===== src/rtl/sigmf_bwd_pkg.sv =====
// Shared constants and FSM encoding for the sigmoid backward-pass block.
// Q8.24 signed fixed point throughout.
package sigmf_bwd_pkg;

    localparam int unsigned DWIDTH = 32;
    localparam int unsigned FRAC   = 24;
    localparam int unsigned CNTW   = 16;

    localparam logic signed [DWIDTH-1:0] ONE  = 32'sh0100_0000;
    localparam logic signed [DWIDTH-1:0] QMAX = 32'sh7FFF_FFFF;
    localparam logic signed [DWIDTH-1:0] QMIN = 32'sh8000_0000;

    typedef enum logic [1:0] {
        StIdle = 2'd0,
        StMul1 = 2'd1,
        StMul2 = 2'd2,
        StHold = 2'd3
    } state_e;

endpackage


===== src/rtl/sigmf_bwd_if.sv =====
// Sample-in / delta-out stream bundle for sigmf_bwd.
// The slave modport is the block's view; master is the surrounding datapath.
interface sigmf_bwd_if;
    import sigmf_bwd_pkg::*;

    logic              in_valid;
    logic              in_ready;
    logic              in_last;
    logic              mode_out;
    logic [DWIDTH-1:0] y_in;
    logic [DWIDTH-1:0] err_in;
    logic              out_valid;
    logic              out_ready;
    logic [DWIDTH-1:0] delta_out;
    logic              out_last;
    logic [CNTW-1:0]   out_cnt;

    modport slave (
        input  in_valid, in_last, mode_out, y_in, err_in, out_ready,
        output in_ready, out_valid, delta_out, out_last, out_cnt
    );

    modport master (
        output in_valid, in_last, mode_out, y_in, err_in, out_ready,
        input  in_ready, out_valid, delta_out, out_last, out_cnt
    );

endinterface


===== src/rtl/sigmf_bwd_qmul.sv =====
// Combinational signed Q8.24 multiply; keeps product bits [FRAC+DWIDTH-1:FRAC],
// which truncates toward -inf.
module sigmf_bwd_qmul
    import sigmf_bwd_pkg::*;
(
    input  logic signed [DWIDTH-1:0] a,
    input  logic signed [DWIDTH-1:0] b,
    output logic signed [DWIDTH-1:0] p
);

    logic signed [2*DWIDTH-1:0] prod;
    logic                       unused_bits;

    assign prod        = a * b;
    assign p           = prod[FRAC+DWIDTH-1:FRAC];
    // Callers guarantee the kept slice cannot overflow, so the dropped bits carry no information.
    assign unused_bits = ^{prod[2*DWIDTH-1:FRAC+DWIDTH], prod[FRAC-1:0]};

endmodule


===== src/rtl/sigmf_bwd.sv =====
// Sigmoid backprop delta: delta = e * y * (1 - y), two passes through one
// shared Q8.24 multiplier sequenced by a four-state FSM.
module sigmf_bwd
    import sigmf_bwd_pkg::*;
(
    input  logic       clk,
    input  logic       rst_n,
    sigmf_bwd_if.slave bus
);

    state_e state_q, state_d;

    logic signed [DWIDTH-1:0] y_q, y_d;
    logic signed [DWIDTH-1:0] e_q, e_d;
    logic signed [DWIDTH-1:0] p_q, p_d;
    logic signed [DWIDTH-1:0] delta_q, delta_d;
    logic                     last_q, last_d;
    logic                     out_last_q, out_last_d;
    logic                     out_valid_q, out_valid_d;
    logic                     in_ready_q, in_ready_d;
    logic [CNTW-1:0]          cnt_q, cnt_d;

    logic signed [DWIDTH-1:0] y_clamp;
    logic signed [DWIDTH-1:0] e_cap;
    logic signed [DWIDTH:0]   diff;
    logic signed [DWIDTH-1:0] mul_a, mul_b, mul_p;
    logic                     accept;

    // in_ready is registered so it stays low through reset and rises one clock after release.
    assign accept = bus.in_valid && in_ready_q;

    always_comb begin
        y_clamp = $signed(bus.y_in);
        if ($signed(bus.y_in) < 0) begin
            y_clamp = '0;
        end else if ($signed(bus.y_in) > ONE) begin
            y_clamp = ONE;
        end

        diff  = $signed({bus.err_in[DWIDTH-1], bus.err_in}) -
                $signed({y_clamp[DWIDTH-1], y_clamp});
        e_cap = $signed(bus.err_in);
        if (bus.mode_out) begin
            if (diff[DWIDTH] != diff[DWIDTH-1]) begin
                e_cap = diff[DWIDTH] ? QMIN : QMAX;
            end else begin
                e_cap = diff[DWIDTH-1:0];
            end
        end
    end

    // Operand mux: MUL1 forms y*(1-y), every other state presents p*e.
    always_comb begin
        mul_a = p_q;
        mul_b = e_q;
        if (state_q == StMul1) begin
            mul_a = y_q;
            mul_b = ONE - y_q;
        end
    end

    sigmf_bwd_qmul u_qmul (
        .a (mul_a),
        .b (mul_b),
        .p (mul_p)
    );

    always_comb begin
        state_d     = state_q;
        y_d         = y_q;
        e_d         = e_q;
        p_d         = p_q;
        delta_d     = delta_q;
        last_d      = last_q;
        out_last_d  = out_last_q;
        out_valid_d = out_valid_q;
        in_ready_d  = in_ready_q;
        cnt_d       = cnt_q;

        case (state_q)
            StIdle: begin
                in_ready_d = 1'b1;
                if (accept) begin
                    y_d        = y_clamp;
                    e_d        = e_cap;
                    last_d     = bus.in_last;
                    in_ready_d = 1'b0;
                    state_d    = StMul1;
                end
            end
            StMul1: begin
                p_d     = mul_p;
                state_d = StMul2;
            end
            StMul2: begin
                delta_d     = mul_p;
                out_last_d  = last_q;
                out_valid_d = 1'b1;
                state_d     = StHold;
            end
            StHold: begin
                if (bus.out_ready) begin
                    out_valid_d = 1'b0;
                    cnt_d       = cnt_q + CNTW'(1);
                    in_ready_d  = 1'b1;
                    state_d     = StIdle;
                end
            end
            default: begin
                state_d = StIdle;
            end
        endcase
    end

    always_ff @(posedge clk or negedge rst_n) begin
        if (!rst_n) begin
            state_q     <= StIdle;
            y_q         <= '0;
            e_q         <= '0;
            p_q         <= '0;
            delta_q     <= '0;
            last_q      <= 1'b0;
            out_last_q  <= 1'b0;
            out_valid_q <= 1'b0;
            in_ready_q  <= 1'b0;
            cnt_q       <= '0;
        end else begin
            state_q     <= state_d;
            y_q         <= y_d;
            e_q         <= e_d;
            p_q         <= p_d;
            delta_q     <= delta_d;
            last_q      <= last_d;
            out_last_q  <= out_last_d;
            out_valid_q <= out_valid_d;
            in_ready_q  <= in_ready_d;
            cnt_q       <= cnt_d;
        end
    end

    assign bus.in_ready  = in_ready_q;
    assign bus.out_valid = out_valid_q;
    assign bus.delta_out = delta_q;
    assign bus.out_last  = out_last_q;
    assign bus.out_cnt   = cnt_q;

endmodule

===== src/flat_wrapper.sv =====
// flat-port wrapper written by rule: the top's interface ports become plain ports
module sigmf_bwd_flat import sigmf_bwd_pkg::*;
  (clk, rst_n, bus_in_valid, bus_in_last, bus_mode_out, bus_y_in, bus_err_in, bus_out_ready, bus_in_ready, bus_out_valid, bus_delta_out, bus_out_last, bus_out_cnt);
  sigmf_bwd_if bus_i ();
  input  logic clk;
  input  logic rst_n;
  input wire logic [$bits(bus_i.in_valid)-1:0] bus_in_valid;
  input wire logic [$bits(bus_i.in_last)-1:0] bus_in_last;
  input wire logic [$bits(bus_i.mode_out)-1:0] bus_mode_out;
  input wire logic [$bits(bus_i.y_in)-1:0] bus_y_in;
  input wire logic [$bits(bus_i.err_in)-1:0] bus_err_in;
  input wire logic [$bits(bus_i.out_ready)-1:0] bus_out_ready;
  output wire logic [$bits(bus_i.in_ready)-1:0] bus_in_ready;
  output wire logic [$bits(bus_i.out_valid)-1:0] bus_out_valid;
  output wire logic [$bits(bus_i.delta_out)-1:0] bus_delta_out;
  output wire logic [$bits(bus_i.out_last)-1:0] bus_out_last;
  output wire logic [$bits(bus_i.out_cnt)-1:0] bus_out_cnt;
  assign bus_i.in_valid = bus_in_valid;
  assign bus_i.in_last = bus_in_last;
  assign bus_i.mode_out = bus_mode_out;
  assign bus_i.y_in = bus_y_in;
  assign bus_i.err_in = bus_err_in;
  assign bus_i.out_ready = bus_out_ready;
  assign bus_in_ready = bus_i.in_ready;
  assign bus_out_valid = bus_i.out_valid;
  assign bus_delta_out = bus_i.delta_out;
  assign bus_out_last = bus_i.out_last;
  assign bus_out_cnt = bus_i.out_cnt;
  sigmf_bwd u_core (.clk(clk), .rst_n(rst_n), .bus(bus_i));
endmodule

===== config.mk =====
export PLATFORM = ihp-sg13g2
export DESIGN_NAME = sigmf_bwd_flat
export DESIGN_NICKNAME = d
export VERILOG_FILES = /design/src/rtl/sigmf_bwd_pkg.sv /design/src/rtl/sigmf_bwd_if.sv /design/src/rtl/sigmf_bwd_qmul.sv /design/src/rtl/sigmf_bwd.sv /design/src/flat_wrapper.sv
export SDC_FILE = /design/constraint.sdc
export NUM_CORES = 2
export LEC_CHECK = 0
export BUFFER_PORTS_ARGS = -buffer_cell sg13g2_buf_2
export CELL_PAD_IN_SITES_DETAIL_PLACEMENT = 0
export CELL_PAD_IN_SITES_GLOBAL_PLACEMENT = 1
export CORE_ASPECT_RATIO = 0.75
export CORE_UTILIZATION = 55
export CTS_CLUSTER_DIAMETER = 120
export DETAILED_ROUTE_END_ITERATION = 12
export PLACE_DENSITY_LB_ADDON = 0.1
export REMOVE_ABC_BUFFERS = 1
export SLEW_MARGIN = 20
export SYNTH_ARGS = -nofsm -noshare
export SYNTH_HDL_FRONTEND = slang
export SYNTH_SLANG_ARGS = --single-unit

===== constraint.sdc =====
create_clock -name clk -period 17.65 [get_ports clk]
set_input_delay 0.8825 -clock clk [delete_from_list [all_inputs] [get_ports clk]]
set_output_delay 0.8825 -clock clk [all_outputs]
set_load 0.02 [all_outputs]

# Word level (Yosys, flattened, before mapping)
# Cells that the tools add are included.
[word_totals] register_bits=150 latchBits=0 ram_bits=0 mem_bits_ro=0 output_inout_bits=51 word_cells=46 mem_count=0
[op_classes] addsub=3 multipliers=1 div_mod_pow=0 magnitude_cmp=2 eq_ne=6 n_shift=0 n_mux=15 bitwise=0 reduce_logical=9
[op_table] operator="$mux W32" count=7
[op_table] operator="$mul A32 B32 Y56" count=1
[op_table] operator="$sub A32 B32 Y33" count=1
[op_table] operator="$gt A32 B26 Y1 const B" count=1
[op_table] operator="$lt A32 B1 Y1 const B" count=1
[op_table] operator="$sub A26 B32 Y32 const A" count=1
[op_table] operator="$add A16 B1 Y16 const B" count=1
[op_table] operator="$reduce_and A2 Y1" count=5
[op_table] operator="$pmux W2 S4" count=1
[op_table] operator="$eq A2 B2 Y1 const B" count=2
[op_table] operator="$mux W2" count=2
[op_table] operator="$pmux W1 S2" count=2
[op_table] operator="$reduce_bool A2 Y1" count=2
[op_table] operator="$mux W1" count=3
[op_table] operator="$eq A2 B1 Y1 const B" count=1
[op_table] operator="$logic_not A2 Y1" count=1
[op_table] operator="$ne A2 B1 Y1 const B" count=1
[op_table] operator="$ne A2 B2 Y1 const B" count=1
[op_table] operator="$logic_and A1 B1 Y1" count=1
[op_table] operator="$ne A1 B1 Y1" count=1

# Depth between registers and ports, before layout
[depth] depth_word=7 ltp_mapped=55 depth_no_buf=39

# Cells and area by module
# From an unflattened synthesis, not the netlist that was laid out.
[unflattened] hier_cells=9347 area_unflattened_um2=103401.7
[modules_own_cells] module="sigmf_bwd_qmul" n_inst=1 cells_per_inst=8264 area_each_um2=86889.8 seq_area_each_um2=0.0
[modules_own_cells] module="sigmf_bwd" n_inst=1 cells_per_inst=1083 area_each_um2=16511.9 seq_area_each_um2=7005.4

# Worst setup path before layout
# OpenSTA, ideal clock, no wires.
[synth_path] path_kind="register -> register" start="register u_core.y_q[1]" end="register u_core.p_q[30]" arrival_time_ns=5.644 setup_slack_ns=11.889 stages_incl_launch_ff=51 synth_period_minus_slack_ns=5.761 cell_sequence="dfrbpq_1 > buf_8 > or3_1 > buf_4 > nor4_1 > buf_4 > mux2_1 > buf_2 > nand2_1 > buf_4 > nand2_1 > xor2_1 > xor2_1 > buf_1 > mux2_1 > a221oi_1 > buf_1 > nand3_1 > [... 15 more ...] > nand2b_1 > a21oi_1 > a21oi_2 > o21ai_1 > a21oi_2 > o21ai_1 > a21oi_2 > o21ai_1 > a21o_2 > a21oi_2 > o21ai_1 > buf_2 > a21oi_2 > o21ai_1 > a21oi_1 > o21ai_1 > xnor2_1 > a21o_1"
[synth_between] elab_chain_len=3 word_cells_on_any_way=4
[synth_rtl] item="start: declaration" line_no="sigmf_bwd.sv:13" text="logic signed [DWIDTH-1:0] y_q, y_d;"
[synth_rtl] item="start signal: assignment" line_no="sigmf_bwd.sv:129" text="y_q <= y_d;"
[synth_rtl] item="$sub A26 B32 Y32" line_no="sigmf_bwd.sv:58" text="mul_b = ONE - y_q;"
[synth_rtl] item="$mux W32" line_no="sigmf_bwd.sv:56" text="if (state_q == StMul1) begin"
[synth_rtl] item="$mul A32 B32 Y56 (*)" line_no="sigmf_bwd_qmul.sv:14" text="assign prod = a * b;"
[synth_rtl] item="end signal: assignment" line_no="sigmf_bwd.sv:131" text="p_q <= p_d;"
[synth_rtl] item="end: declaration" line_no="sigmf_bwd.sv:15" text="logic signed [DWIDTH-1:0] p_q, p_d;"
# Every way passes the cells marked *; elsewhere a longest branch is shown, timed or not.
# A chain may end at the register's enable or synchronous reset.

# Worst setup path after layout
[layout_path] start="register u_core.state_q[0]" end="register u_core.delta_q[30], in the netlist u_core.bus.delta_out[30]"
[layout_between] elab_chain_len=3 word_cells_on_any_way=5
[layout_rtl] item="start: declaration" line_no="sigmf_bwd.sv:11" text="state_e state_q, state_d;"
[layout_rtl] item="start signal: assignment" line_no="sigmf_bwd.sv:117" text="state_q <= StIdle;"
[layout_rtl] item="start signal: assignment" line_no="sigmf_bwd.sv:128" text="state_q <= state_d;"
[layout_rtl] item="$eq A2 B1 Y1" line_no="sigmf_bwd.sv:56"
[layout_rtl] item="$mux W32" line_no="sigmf_bwd.sv:56"
[layout_rtl] item="$mul A32 B32 Y56" line_no="sigmf_bwd_qmul.sv:14"
[layout_rtl] item="end signal: assignment" line_no="sigmf_bwd.sv:132" text="delta_q <= delta_d;"
[layout_rtl] item="end: declaration" line_no="sigmf_bwd.sv:16" text="logic signed [DWIDTH-1:0] delta_q, delta_d;"
# Parallel ways exist; a longest one is shown, timed or not.

==> flow_summary.toml <==
[worst_hold_path]
worstHoldStart = "u_core.bus.delta_out[11]$_DFFE_PN0P_"
hold_path_class = "reg2reg"
whs_endpoint = "u_core.bus.delta_out[11]$_DFFE_PN0P_"
min_path_cells = 2

[synthesis]
netlist_instances = 10960
yosys_warnings = 1
ys_ff_latch = 143
synth-compound-area-share_pct = 25.05
synthTopCellsByArea = "xnor2_1 (17%), o21ai_1 (9.0%), nand2_1 (8.9%)"
seq_area_frac_synth_pct = 6.099
yosys-top-cells-count = "nand2_1 (1,409), xnor2_1 (1,327), o21ai_1 (1,136), buf_1 (1,058), nor2_1 (1,006)"
yosysMostFrequentCell = "nand2_1"
synth-simple-area-share_pct = 30.80
synthXorXnorAreaFrac_pct = 22.52
synth.avg_cell_area_um2 = 10.48
synth_cell_types = 37
synth_top_area_share_pct = 16.77
synth-main-ff-cell = "dfrbpq_1"
synth_area_um2 = 114900
muxShareOfSynthArea_pct = 1.978
synth_comb_area_leader = "simple AND/OR/NAND/NOR gates"
yosysTopAreaCell = "xnor2_1"

[finish]
final_nets = 10370
nFillCells = 13090
final_core_util_pct = 52.88
n_antenna_cell = 0
final_area_um2 = 109600
multi_input_area_um2 = 92300
drive_gt1_share_pct = 2.036
syn2layout_area_growth_pct = -4.628
seq_area_um2 = 7005

[setup_path]
cp_data_arrival_time_ns = 9.89
path_max_fanout = 8
cpMostUsedCell = "o21ai_1"
cpPeakStageDelay_ns = 0.59
cp.required_ns = 17.91
worst-setup-path-type = "reg2reg"
slowest_stage = "nor4_1"
reg2reg_from = "u_core.state_q[0]$_DFFE_PN0P_"
r2r_cells = 44
rrSetupSlack_ns = 8.02
cp_num_buf_inv = 7
reg2reg_to = "u_core.bus.delta_out[30]$_DFFE_PN0P_"
crit_path_start_kind = "flip-flop"
cp-end-kind = "flip-flop"
critical_path.top_delay_family = "compound AO/OA/AOI/OAI gates"

[flow_run]
cap_viol_max_count = 0

[timing]
relSlewSlack_pct = 52.76
skew_ns = 0.06808
tightest_slew_ns = 1.184
max_freq_ghz = 0.1038
finalSetupTns_ns = 0
drv_fanout = 1
fin_crit_sh_pct = 54.56
finalMaxSlewViolations = 0
setup_viol = 0
hold_viol_final = 0
rsz0062_at_grt = "no"
final.min_clock_period_ns = 9.631

[global_route]
gr-usage-metal3_pct = 37.98
grt_pass1_vias = 72060
grt_util_metal4_pct = 5.275
grtUsageTotal_pct = 22.41
grt_util_metal2_pct = 39.40
grt_pass1_wl_um = 597600
antenna_found_initial = 0
busiest_layer = "Metal2"
gr-total-overflow = 0
grt_max_degree = 17

[drt]
drt-total-wl_um = 439100
drt_iter0_drc = 8924
vias = 78970
dr.pass1.iters = 13
drc_errors = 9
wl_per_cell_um = 42.58
vias_per_cell = 7.658
postRouteAntennaNets = 0

[status]
outcome = "finished, violations left"
violations = "DRC, fanout limit"

[clocking]
cts.sinks = 143
cts_setup_buffers = 0
htree_levels = 5
clkLatencyLatePin_ns = 0.39
cts_resized = 0
cts_hold_buffers = 0
numCtsBuffers = 49
cts_tree = "done"
cts-root-buf = "buf_16"
cts_buffer_depth = 3
clkSlewWorstSetupHoldPaths_ns = 0.03

[die]
core_area_um2 = 207200
rows = 104
initial_core_util_pct = 55.44
die_y_um = 430.8
dieArea_um2 = 242400
pin_count = 121
dieWidth_um = 562.7
tap_cells = 0

[place]
numPortBuffers = 120
dp_hpwl_um = 373200
placed_area_um2 = 107200
gp_congestion = 0.8765
stage by stage:
step | instances | hold slack [ns] | setup WS (ns)
after global routing | 10310 | 0.2937 | 7.424
final | 10310 | 0.2762 | 8.019
after CTS | 10310 | 0.2816 | 8.361
after global placement | 10250 | 0.2707 | 8.774
after floorplan | 9383 | 0.2978 | 3.975
after detailed placement | 10250 | 0.2749 | 8.430
worst reg2reg max path: cells and delay by family, from the launching register on:
family | cells | stage delay, ns
AOI/OAI and AO/OA | 22 | 4.35
xor gates and xnor gates | 9 | 1.77
buffers and inverters | 7 | 1.67
and+or+nand+nor | 5 | 1.33
DFF | 1 | 0.26
muxes | 1 | 0.12
placed cells by master (no fill, tap or decap), drive strengths merged:
cell,n
inv,281
nand3b,52
dfrbpq,143
o21ai,1136
a221oi,231
or4,25
mux2,123
nor3,207
and3,87
nand3,415
nand2,1412
xnor2,1327
and2,238
or3,77
a21o,269
and4,25
or2,140
a22oi,324
nor2,1013
nor4,74
nand4,95
mux4,1
nand2b,203
nor2b,151
buf,914
a21oi,894
xor2,455
how the worst max path moves through the flow:
stage / startpoint / endpoint / slack [ns] / cells past startpoint
floorplan: u_core.state_q[0]$_DFFE_PN0P_ / u_core.p_q[30]$_DFFE_PN0P_ / 3.98 / 39
global route: u_core.state_q[0]$_DFFE_PN0P_ / u_core.bus.delta_out[30]$_DFFE_PN0P_ / 7.42 / 44
detailed placement: u_core.state_q[0]$_DFFE_PN0P_ / u_core.bus.delta_out[30]$_DFFE_PN0P_ / 8.43 / 44
CTS: u_core.state_q[0]$_DFFE_PN0P_ / u_core.bus.delta_out[30]$_DFFE_PN0P_ / 8.36 / 44
finish: u_core.state_q[0]$_DFFE_PN0P_ / u_core.bus.delta_out[30]$_DFFE_PN0P_ / 8.02 / 44
global placement: u_core.state_q[0]$_DFFE_PN0P_ / u_core.p_q[30]$_DFFE_PN0P_ / 8.77 / 44
kinds of logic after synthesis:
group / after synthesis
AO/OA/AOI/OAI: 2854
XOR/XNOR: 1782
buffers and inverters: 1839
flip-flops: 143
multiplexers: 124
AND/OR/NAND/NOR: 4214
layout make-up:
type	count	area share, %
flip-flops and latches	143	6.395
repair buffers	865	5.929
inverters	266	1.322
multi-input cells	8974	84.25
clock inverters	15	0.07453
clock buffers	49	2.029
sequential cells by signal, indices dropped and copies added, names as in the netlist:
register,count
u_core.bus.out_cnt,16
u_core.state_q,2
u_core.bus.delta_out,32
u_core.y_q,25
u_core.e_q,32
u_core.bus.out_last,1
u_core.last_q,1
u_core.bus.in_ready,1
u_core.p_q,32
u_core.bus.out_valid,1
metal layers:
metal / wire [um] / vias to the layer above / part of all wire (%)
Metal1: - / 35070 / -
Metal2: 142300 / 35330 / 32
Metal3: 195500 / 6478 / 45
Metal4: 57100 / 2098 / 13
Metal5: 44230 / - / 10
Power is left out: the tool's default activity adds up to more than one toggle a clock period on the data nets, which glitch-free logic cannot reach.
